**src/rtl/ser_pkg.sv**
```systemverilog
// Shared types and width helpers for the bit serializer.
package ser_pkg;

    typedef enum logic [1:0] {
        IDLE   = 2'd0,
        SHIFT  = 2'd1,
        PARITY = 2'd2
    } ser_state_t;

    // Counter width for a count range of n, never narrower than one bit.
    function automatic int cnt_w(input int n);
        return (n <= 2) ? 1 : $clog2(n);
    endfunction

endpackage

```
**src/rtl/bit_tick_gen.sv**
```systemverilog
// Bit-period timer: counts DIV clocks per bit and flags the first and last clock of each period.
module bit_tick_gen
    import ser_pkg::*;
#(
    parameter int DIV = 1
) (
    input  logic clk,
    input  logic reset,
    input  logic run,
    output logic tick,
    output logic last
);

    localparam int CW = cnt_w(DIV);
    localparam logic [CW-1:0] LastVal = CW'(DIV - 1);

    logic [CW-1:0] div_cnt_q, div_cnt_d;

    // Held at zero while idle so the first bit of a word always starts a fresh period.
    always_comb begin
        div_cnt_d = div_cnt_q;
        if (!run || (div_cnt_q == LastVal)) begin
            div_cnt_d = '0;
        end else begin
            div_cnt_d = div_cnt_q + 1'b1;
        end
    end

    always_ff @(posedge clk) begin
        if (reset) begin
            div_cnt_q <= '0;
        end else begin
            div_cnt_q <= div_cnt_d;
        end
    end

    assign tick = run && (div_cnt_q == '0);
    assign last = run && (div_cnt_q == LastVal);

endmodule

```
**src/rtl/bit_serializer.sv**
```systemverilog
// Parallel-to-serial front end for the run detector; zero-gap streaming over valid/ready.
// Optional even-parity bit after each word when SER_PARITY_EN is defined.
module bit_serializer
    import ser_pkg::*;
#(
    parameter int   DATA_W    = 8,
    parameter int   DIV       = 1,
    parameter int   MSB_FIRST = 1,
    parameter logic IDLE_LVL  = 1'b0
) (
    input  logic              clk,
    input  logic              reset,
    input  logic [DATA_W-1:0] in_data,
    input  logic              in_valid,
    output logic              in_ready,
    output logic              x_out,
    output logic              x_strobe,
    output logic              busy
);

    localparam int BW = $clog2(DATA_W + 1);
    localparam logic [BW-1:0] LastBit = BW'(DATA_W - 1);

    ser_state_t        state_q, state_d;
    logic [DATA_W-1:0] sh_q, sh_d;
    logic [BW-1:0]     bit_cnt_q, bit_cnt_d;
    logic              tick, last_clk, accept, cur_bit, end_of_word, last_bit;

    bit_tick_gen #(
        .DIV(DIV)
    ) u_tick (
        .clk  (clk),
        .reset(reset),
        .run  (state_q != IDLE),
        .tick (tick),
        .last (last_clk)
    );

    assign last_bit = (state_q == SHIFT) && (bit_cnt_q == LastBit);
    assign cur_bit  = (MSB_FIRST != 0) ? sh_q[DATA_W-1] : sh_q[0];
    assign accept   = in_valid && in_ready;

`ifdef SER_PARITY_EN
    logic par_q;
    assign end_of_word = (state_q == PARITY) && last_clk;

    always_ff @(posedge clk) begin
        if (reset) begin
            par_q <= 1'b0;
        end else if (accept) begin
            par_q <= ^in_data;
        end
    end
`else
    assign end_of_word = last_bit && last_clk;
`endif

    always_ff @(posedge clk) begin
        if (reset) begin
            state_q   <= IDLE;
            sh_q      <= '0;
            bit_cnt_q <= '0;
        end else begin
            state_q   <= state_d;
            sh_q      <= sh_d;
            bit_cnt_q <= bit_cnt_d;
        end
    end

    always_comb begin
        state_d = state_q;
        unique case (state_q)
            IDLE: begin
                if (accept) state_d = SHIFT;
            end
            SHIFT: begin
                if (last_bit && last_clk) begin
`ifdef SER_PARITY_EN
                    state_d = PARITY;
`else
                    state_d = accept ? SHIFT : IDLE;
`endif
                end
            end
            PARITY: begin
`ifdef SER_PARITY_EN
                if (last_clk) state_d = accept ? SHIFT : IDLE;
`else
                state_d = IDLE;
`endif
            end
            default: state_d = IDLE;
        endcase
    end

    // bit_cnt tops out at DATA_W after the last data bit; the next accept reloads it.
    always_comb begin
        sh_d      = sh_q;
        bit_cnt_d = bit_cnt_q;
        if (accept) begin
            sh_d      = in_data;
            bit_cnt_d = '0;
        end else if ((state_q == SHIFT) && last_clk) begin
            bit_cnt_d = bit_cnt_q + 1'b1;
            sh_d      = (MSB_FIRST != 0) ? {sh_q[DATA_W-2:0], 1'b0} : {1'b0, sh_q[DATA_W-1:1]};
        end
    end

    always_comb begin
        x_out    = IDLE_LVL;
        x_strobe = 1'b0;
        busy     = 1'b0;
        in_ready = !reset && ((state_q == IDLE) || end_of_word);
        unique case (state_q)
            IDLE: begin
                x_out = IDLE_LVL;
            end
            SHIFT: begin
                x_out    = cur_bit;
                x_strobe = tick;
                busy     = 1'b1;
            end
            PARITY: begin
`ifdef SER_PARITY_EN
                x_out = par_q;
`else
                x_out = IDLE_LVL;
`endif
                x_strobe = tick;
                busy     = 1'b1;
            end
            default: x_out = IDLE_LVL;
        endcase
    end

endmodule

```
**config.mk**
```make
export PLATFORM = ihp-sg13g2
export DESIGN_NAME = bit_serializer
export DESIGN_NICKNAME = d
export VERILOG_FILES = /design/src/rtl/ser_pkg.sv /design/src/rtl/bit_tick_gen.sv /design/src/rtl/bit_serializer.sv
export SDC_FILE = /design/constraint.sdc
export NUM_CORES = 1
export LEC_CHECK = 0
export BUFFER_PORTS_ARGS = -buffer_cell sg13g2_buf_2
export CORE_AREA = 18 18 81 84
export CTS_CLUSTER_SIZE = 8
export DETAILED_ROUTE_END_ITERATION = 7
export DIE_AREA = 0 0 99 102
export HOLD_SLACK_MARGIN = 0.08
export PLACE_DENSITY = 0.55
export SETUP_SLACK_MARGIN = 0.02
export SLEW_MARGIN = 20
export SYNTH_ARGS = -nofsm -noshare
export SYNTH_HDL_FRONTEND = slang
export SYNTH_SLANG_ARGS = --single-unit
```
**constraint.sdc**
```tcl
create_clock -name clk -period 2.1 [get_ports clk]
set_input_delay 0.315 -clock clk [delete_from_list [all_inputs] [get_ports clk]]
set_output_delay 0.315 -clock clk [all_outputs]
set_load 0.005 [all_outputs]
```
==> flow_metrics.tcl, run 1 <==
set metrics [dict create \
    vias_per_cell 5.50 \
    route.metal3.wl_um 1060 \
    fin_worst_skew_ns 0.00613 \
    clockRootBuffer "buf_2" \
    power.leakage_nw 150 \
    ys_seq_elements 14 \
    max_freq_mhz 686 \
    synth_seq_area_share_pct 47.3 \
    power_density_nw_per_um2 309 \
    required_ns 1.78 \
    grt_pass1_vias 685 \
    die_height_um 102 \
    crit_type "reg2out" \
    max-slew-margin-rel_pct 88.6 \
    cts.sinks 14 \
    nWellTaps 0 \
    num_vias 622 \
    setup_viol 0 \
    dpl.hpwl_um 1900 \
    placed_cells 110 \
    wirelength_metal2_um 1430 \
    crit_path_max_fanout 5 \
    fin_crit_sh_pct 69.5 \
    maxCapViolCount 0 \
    initialDrtViolationCount 54 \
    wl_um 2490 \
    fin_hold_ws_ns 0.289 \
    syn_area_um2 1450 \
    io_buffer_count 14 \
    cp-start-kind "register" \
    grt_max_degree 9 \
    num_rows 17 \
    fin_tns_setup_ns 0 \
    cts_hold_buf 0 \
    gp_congestion 0.456 \
    nNetsFinal 126 \
    cts-htree-levels 1 \
    postCtsSetupRepairBufs 0 \
    slew_viol_final 0 \
    irDropWorstVdd_uv 1710 \
    drv_fanout 0 \
    worstPathCellList "nand3b_1, or2_2, o21ai_1, and2_1, buf_2" \
    worstReg2RegEnd "bit_cnt_q[1]" \
    worst-path-buf-inv 1 \
    avgSynthCellArea_um2 17.5 \
    crit-reg2reg-launch "state_q[0]" \
    avgRoutedWirePerCell_um 22.1 \
    ys_warn_count 1 \
    endpoint_kind "output port" \
    crit_end "in_ready" \
    totalPowerFinal_mw 0.523 \
    grt_pass1_wl_um 4180 \
    rsz0062_at_grt "no" \
    reg2reg_slack_ns 0.93 \
    max_stage_delay_ns 0.24 \
    synth_top_cell_by_area "dfrbpq_1" \
    postRouteAntennaNets 0 \
    area_growth_pct 16.5 \
    wl_metal4_um 6 \
    arrival_ns 1.14 \
    path_clk_slew_ns 0.09 \
    drt_pass1_iterations 4 \
    cts_tree "built" \
    hold_viol_final 0 \
    status "finished clean" \
    insertedDiodeCount 0 \
    worst_slack_ns 0.641 \
    die_w_um 99 \
    dp_slack_ns 0.874 \
    tightest_slew_ns 0.286 \
    ff2ff_path_depth 5 \
    cts_made_buffers 3 \
    slowest_stage "dfrbpq_1" \
    yosys-top-cells-area "dfrbpq_1 (47%), nor3_2 (9.0%), mux2_1 (8.8%)" \
    cts.path.max_buffers 2 \
    core_um2 4010 \
    synthFlopType "dfrbpq_1" \
    clkLatencyLatePin_ns 0.18 \
    hold_class "in2reg" \
    synth_cell_types 25 \
    syn_inst 83 \
    ios 15 \
    cp.depth 5 \
    start_util_pct 36.2 \
    period_needed_ns 1.46 \
    die_area_um2 10100 \
    critPathTopFamily "simple AND/OR/NAND/NOR gates" \
    crit_start "bit_cnt_q[0]" \
    drcViolationCount 0 \
    post_cts_resized 0 \
    antenna_found_initial 0 \
    synth_top_area_share_pct 47.3 \
    stdcell_count 113 \
    grt.total_usage_pct 3.79 \
    grt_overflow_total 0 \
    drive_gt1_share_pct 24.8 \
]
[worst min-delay path by stage]
stage / start / to / slack (ns) / cells past startpoint
3_5_place_dp: sh_q[0] / sh_q[0] / 0.31 / 2
6_report: reset / bit_cnt_q[0] / 0.29 / 2
3_3_place_gp: sh_q[0] / sh_q[0] / 0.31 / 2
2_1_floorplan: sh_q[0] / sh_q[0] / 0.29 / 2
4_1_cts: reset / bit_cnt_q[0] / 0.28 / 2
5_1_grt: reset / bit_cnt_q[0] / 0.27 / 2
[cells in the mapped netlist, types with 3 or more instances]
master,instances
dfrbpq_1,14
nand2b_1,3
mux2_1,7
nor3_1,8
nor3_2,8
a21oi_1,12
inv_1,4
o21ai_1,3
[cell type report]
class	count	area [um2]
fill	255	2320
multi-input combinational	59	691
sequential	14	686
timing repair buffer	18	156
tie	15	109
clock buffer	3	27.2
inverter	4	21.8
[per-layer routing]
metal / share of wire, % / track usage [%]
Metal2: 57 / 9.31
Metal3: 42 / 6.13
Metal4: 0.24 / 0
Metal5: 0 / 0
[sequential cells by signal, summed over array words and instances (netlist names)]
signal and count:
bit_cnt_q 4, u_tick.div_cnt_q 1, state_q 1, sh_q 8
[report_power, final]
part	total [mW]	switching, mW	internal, mW
Sequential	0.381	0.00687	0.374
Combinational	0.0570	0.0288	0.0282
Clock	0.0852	0.0561	0.0290
Total	0.523	0.0917	0.431
[logic make-up (layout without fill, tap and decap cells)]
| group | after synthesis | after routing | share of synthesized area (%) |
|---|---|---|---|
| simple gates | 33 | 33 | 25.5 |
| mux | 7 | 7 | 8.75 |
| flops | 14 | 14 | 47.3 |
| xor+xnor | 3 | 3 | 3.00 |
| compound gates | 16 | 16 | 10.4 |
| buf+inv | 8 | 25 | 4.13 |
| other cells | 2 | 15 | 1.00 |
[through the flow]
stage               util, %  cell area [um2]
finish                 42.2             1690
global route           42.2             1690
CTS                    42.2             1690
detailed placement     41.5             1660
global placement       41.5             1660
floorplan                 -             1550
[layout by cell type, fill, tap and decap left out]
master and instances:
a21oi_1 12, a21oi_2 1, and2_1 2, buf_1 4, buf_2 17, dfrbpq_1 14
inv_1 4, mux2_1 7, nand2_1 2, nand2b_1 3, nand3b_1 2, nand4_1 1
nor2_1 2, nor2b_1 1, nor3_1 8, nor3_2 8, nor4_1 2, o21ai_1 3
or2_2 1, or3_2 1, tiehi 14, tielo 1, xnor2_1 2, xor2_1 1
Note: power is estimated with default switching activity, not from simulation.
==> run 2: changes to the inputs <==
- PLACE_DENSITY: 0.55 -> 0.57
- clock period: 2.1 -> 1.2 ns (I/O delays scaled with it)
==> run 2 against run 1 <==
Compared with the run above: combinational power grew 82%; global-route usage is 0.13 points lower; highest routed layer unchanged; via count down 0.48%; die area unchanged; utilization rose by 1.0 points.
==> flow_metrics.tcl, run 2 (synthesis gave the netlist of run 1 again) <==
set metrics [dict create \
    ios 15 \
    grt_pass1_wl_um 4040 \
    avgRoutedWirePerCell_um 21.8 \
    totalPowerFinal_mw 0.919 \
    power.leakage_nw 148 \
    die_w_um 99 \
    nNetsFinal 131 \
    max-slew-margin-rel_pct 90.1 \
    cts.sinks 14 \
    fillerInstances 260 \
    endpoint_kind "output port" \
    final_cell_mix "buf_2 (17), tiehi (14), a21oi_1 (12)" \
    drcViolationCount 0 \
    grt_pass1_vias 666 \
    nWellTaps 0 \
    insertedDiodeCount 0 \
    fin_crit_sh_pct 95.9 \
    grt_overflow_total 0 \
    design_area_um2 1730 \
    worstPathCellList "nand3b_1, or2_2, o21ai_1, and2_1, buf_2" \
    io_buffer_count 14 \
    top_register "sh_q" \
    crit_type "reg2out" \
    grt.total_usage_pct 3.66 \
    final_common_cell "buf_2" \
    clockRootBuffer "buf_2" \
    reg.largest.list "sh_q x8, bit_cnt_q x4" \
    power_density_nw_per_um2 530 \
    placed_area_um2 1680 \
    grt_max_degree 9 \
    cts.path.max_buffers 2 \
    drive_gt1_share_pct 26.3 \
    placed_cells 112 \
    initialDrtViolationCount 32 \
    area_growth_pct 19.4 \
    clkLatencyLatePin_ns 0.18 \
    arrival_ns 0.97 \
    irDropWorstVdd_uv 2270 \
    cts_hold_buf 0 \
    maxCapViolCount 0 \
    setup_viol 0 \
    num_vias 619 \
    dpl.hpwl_um 1890 \
    drt_pass1_iterations 3 \
    start_util_pct 36.2 \
    num_rows 17 \
    cp-start-kind "register" \
    max_stage_delay_ns 0.21 \
    drv_fanout 0 \
    slew_viol_final 0 \
    crit_path_max_fanout 2 \
    vias_per_cell 5.25 \
    largest_register_ffs 8 \
    cts_made_buffers 3 \
    max_freq_mhz 869 \
    fin_worst_skew_ns 0.00599 \
    postRouteAntennaNets 0 \
    required_ns 1.02 \
    die_height_um 102 \
    status "finished clean" \
    period_needed_ns 1.15 \
    multiInputGateArea_um2 691 \
    tightest_slew_ns 0.247 \
    cts_tree "built" \
    path_clk_slew_ns 0.08 \
    rsz0062_at_grt "yes" \
    wl_um 2570 \
    final-seq-area_um2 691 \
    stdcell_count 118 \
    hold_class "in2reg" \
    slowest_stage "dfrbpq_2" \
    antenna_found_initial 0 \
    gp_congestion 0.472 \
    die_area_um2 10100 \
    hold_viol_final 0 \
    cts-htree-levels 1 \
    core_um2 4010 \
]
-- run 2: cell types whose count changed in the layout (fill, tap and decap cells not counted) --
cell / before / now
dfrbpq_1: 14 / 11
buf_1: 4 / 9
dfrbpq_2: 0 / 3
-- run 2: metrics by stage --
step | utilization [%] | TNS, ns | hold WS (ns) | setup slack [ns]
after global routing | 43.2 | -0.0275 | 0.134 | -0.0275
after global placement | 41.9 | 0 | 0.310 | 0.149
after CTS | 42.7 | 0 | 0.147 | 0.0244
after floorplan | - | 0 | 0.236 | 0.248
after detailed placement | 41.9 | 0 | 0.311 | 0.133
final | 43.2 | 0 | 0.155 | 0.0496
-- run 2: path summary, 6_finish.rpt --
kind | start | endpoint | slack (ns) | cells after the start
worst min register to register | sh_q[0] | sh_q[0] | 0.33 | 2
worst max-delay path | u_tick.div_cnt_q | in_ready | 0.05 | 5
worst min-delay path | reset | bit_cnt_q[2] | 0.15 | 2
worst max register to register | u_tick.div_cnt_q | sh_q[6] | 0.14 | 6
-- run 2: critical path, delay by kind of cell, from the launching register on --
family | cells | cell delay [ns]
flops | 1 | 0.21
simple gates | 3 | 0.39
buf+inv | 1 | 0.07
compound gates | 1 | 0.12
-- run 2: per-layer routing --
layer	share of wire (%)	vias up	global-route usage (%)	wire, um
Metal3	40	4	5.43	1020
Metal1	-	356	-	-
Metal2	59	259	9.64	1520
Metal4	0.93	0	0	24
Metal5	0	-	0	0
-- run 2: final cells by class --
cell class	instances	area share [%]
repair buffers	23	11.1
tie cells	15	6.28
flip-flops and latches	14	39.9
clock buffers	3	1.57
multi-input cells	59	39.9
inverters	4	1.26
-- run 2: timing repair --
item                                    in CTS  in global routing
pin swaps                                    1                  1
cloned                                       0                  0
setup buffers                                1                  2
hold endpoints to repair                     0                  0
endpoints found under the setup margin       1                  1
gates resized for setup                      0                  3
-- run 2: where the power goes --
group / switching, mW / internal [mW] / total (mW)
clock network: 0.0966 / 0.0506 / 0.147
logic: 0.0531 / 0.0508 / 0.104
registers: 0.0107 / 0.657 / 0.668
==> run 3: changes to the inputs <==
- CELL_PAD_IN_SITES_DETAIL_PLACEMENT: not set -> 2
- CELL_PAD_IN_SITES_GLOBAL_PLACEMENT: not set -> 2
- CORE_AREA: 18 18 81 84 -> not set
- CORE_UTILIZATION: not set -> 33
- DIE_AREA: 0 0 99 102 -> not set
- PLACE_DENSITY: 0.57 -> 0.73
- SYNTH_HIERARCHICAL: not set -> 1
==> run 3 against run 2 <==
Compared with the run above: the run now ends with negative setup slack unresolved; fmax decreased by 5.6%; critical path depth grew 1; die area rose by 1.7%; sequential power about the same; register-to-register slack worse by 0.07 ns; clock skew rose by 0.0062 ns; first-iteration DRC count shrank 47%; critical path type unchanged.
==> flow_metrics.tcl, run 3 <==
set metrics [dict create \
    status "complete, but fails checks" \
    failed_checks "negative setup slack" \
    final_common_cell "buf_2" \
    synth_top_cell_by_area "dfrbpq_1" \
    cp-start-kind "register" \
    placed_cells 116 \
    required_ns 1.02 \
    tightest_slew_ns 0.161 \
    max_freq_mhz 820 \
    cp_common_cell "buf_2" \
    nNetsFinal 140 \
    start_util_pct 34.3 \
    die_w_um 101 \
    rsz0062_at_grt "yes" \
    drcViolationCount 0 \
    postRouteAntennaNets 0 \
    avgRoutedWirePerCell_um 22.9 \
    period_needed_ns 1.22 \
    clockRootBuffer "buf_2" \
    worstHoldStart "in_data[0]" \
    ff2ff_path_depth 8 \
    clkLatencyLatePin_ns 0.18 \
    cts-htree-levels 1 \
    cts.sinks 14 \
    area_growth_pct 31.0 \
    fin_crit_sh_pct 102 \
    power_density_nw_per_um2 510 \
    ios 15 \
    grt_overflow_total 0 \
    setup_viol 1 \
    irDropWorstVdd_uv 2310 \
    grt_max_degree 9 \
    antenna_found_initial 0 \
    synth_cell_types 24 \
    die_height_um 101 \
    max-slew-margin-rel_pct 93.6 \
    ys_warn_count 4 \
    num_rows 17 \
    power.leakage_nw 150 \
    drive_gt1_share_pct 36.7 \
    largest_register_ffs 8 \
    cts.path.max_buffers 2 \
    worst-path-buf-inv 2 \
    max_stage_delay_ns 0.21 \
    final_cell_mix "buf_2 (23), tiehi (14), dfrbpq_1 (12)" \
    crit-reg2reg-launch "state_q[0]" \
    critPathTopFamily "simple AND/OR/NAND/NOR gates" \
    core_um2 4230 \
    worst_slack_ns -0.0189 \
    slew_viol_final 0 \
    arrival_ns 1.04 \
    io_buffer_count 14 \
    yosysMostFrequentCell "dfrbpq_1" \
    ys_seq_elements 14 \
    synthTopCellsByCount "dfrbpq_1 (14), nor2_1 (8), nor2b_1 (8), mux2_1 (7), nor3_2 (7)" \
    hold_class "in2reg" \
    die_area_um2 10300 \
    drt_pass1_iterations 4 \
    endpoint_kind "output port" \
    num_vias 636 \
    fin_worst_skew_ns 0.0122 \
    crit_type "reg2out" \
    hold_viol_final 0 \
    grt_pass1_wl_um 4520 \
    syn_area_um2 1450 \
    synthFlopType "dfrbpq_1" \
    dpl.hpwl_um 2110 \
    cts_tree "built" \
    path_clk_slew_ns 0.09 \
    insertedDiodeCount 0 \
    cts_hold_buf 0 \
    crit_path_max_fanout 2 \
    yosys-top-cells-area "dfrbpq_1 (47%), mux2_1 (8.8%), nor3_2 (7.9%)" \
    avgSynthCellArea_um2 17.1 \
    holdPathEnd "sh_q[0]" \
    wl_um 2930 \
    maxCapViolCount 0 \
    vias_per_cell 4.97 \
    stdcell_count 128 \
    worstPathCellList "nor2b_2, nand4_1, buf_2, o21ai_1, and2_1, buf_2" \
    fillerInstances 291 \
    synth_top_area_share_pct 47.3 \
    top_register "sh_q" \
    fin_tns_setup_ns -0.0189 \
    grt.total_usage_pct 3.99 \
    gp_congestion 0.468 \
    syn_inst 85 \
    initialDrtViolationCount 17 \
    reg2reg_slack_ns 0.07 \
    reg.largest.list "sh_q x8, bit_cnt_q x4" \
    grt_pass1_vias 715 \
    worstReg2RegEnd "sh_q[5]" \
    cts_made_buffers 3 \
    synth_seq_area_share_pct 47.3 \
    hold_depth 3 \
    slowest_stage "dfrbpq_2" \
    drv_fanout 0 \
    nWellTaps 0 \
]
## run 3: changes by cell type after synthesis, sizes merged, moves of 2 or more
cell   delta
nor2b    +10
nor3      -8
a21oi     -7
nor2      +6
nand2     +3
inv       -2
nor4      -2
## run 3: cells by family after synthesis
kind of cell | share of synthesized area [%]
simple gates | 28.6
flops | 47.3
compound gates | 7.00
mux | 8.75
buf+inv | 3.88
xor+xnor | 3.00
other cells | 1.50
## run 3: layout make-up
type	count	area, um2	area share (%)
Clock buffer	4	34.5	1.81
Inverter	2	10.9	0.573
Timing Repair Buffer	31	339	17.8
Multi-Input combinational cell	62	719	37.8
Tie cell	15	109	5.73
Sequential cell	14	689	36.3
## run 3: repair_timing
action | in CTS | in global routing
setup buffers | 4 | 5
pin swaps | 2 | 5
endpoints found under the setup margin | 1 | 8
resized for setup | 2 | 21
## run 3: where the power goes
| part | internal (mW) | switching, mW |
|---|---|---|
| clock network | 0.0598 | 0.0990 |
| registers | 0.657 | 0.0115 |
| logic | 0.0805 | 0.0629 |
| total | 0.797 | 0.173 |
## run 3: through the flow
step / cell area, um2 / total power, mW / util (%) / worst slack, ns / hold slack (ns)
floorplan: 1540 / 0.758 / - / -0.00340 / 0.236
global placement: 1690 / 0.790 / 40.1 / 0.136 / 0.332
detailed placement: 1690 / 0.793 / 40.1 / 0.0544 / 0.341
CTS: 1760 / 0.951 / 41.6 / -0.0109 / 0.142
global route: 1900 / 1.01 / 45.0 / -0.121 / 0.130
finish: 1900 / 0.970 / 45.0 / -0.0189 / 0.152
## run 3: metal layers
metal	wire length [um]	track usage, %	up-vias
Metal5	0	0	-
Metal4	15	0	0
Metal3	1080	5.26	2
Metal2	1830	11.6	270
Metal1	-	-	364
## run 3: worst max-delay path by stage
stage,from,endpoint,slack (ns),depth (start not counted)
3_5_place_dp,state_q[0],sh_q[1],0.05,7
3_3_place_gp,state_q[0],sh_q[1],0.14,7
2_1_floorplan,state_q[0],sh_q[2],-0.003,6
4_1_cts,state_q[0],in_ready,-0.01,6
5_1_grt,state_q[0],in_ready,-0.12,6
6_report,state_q[0],in_ready,-0.02,6
## run 3: tightest hold or removal path: stages
cell     delay (ns)
buf_2          0.06
nand2_2        0.03
a21oi_2        0.04
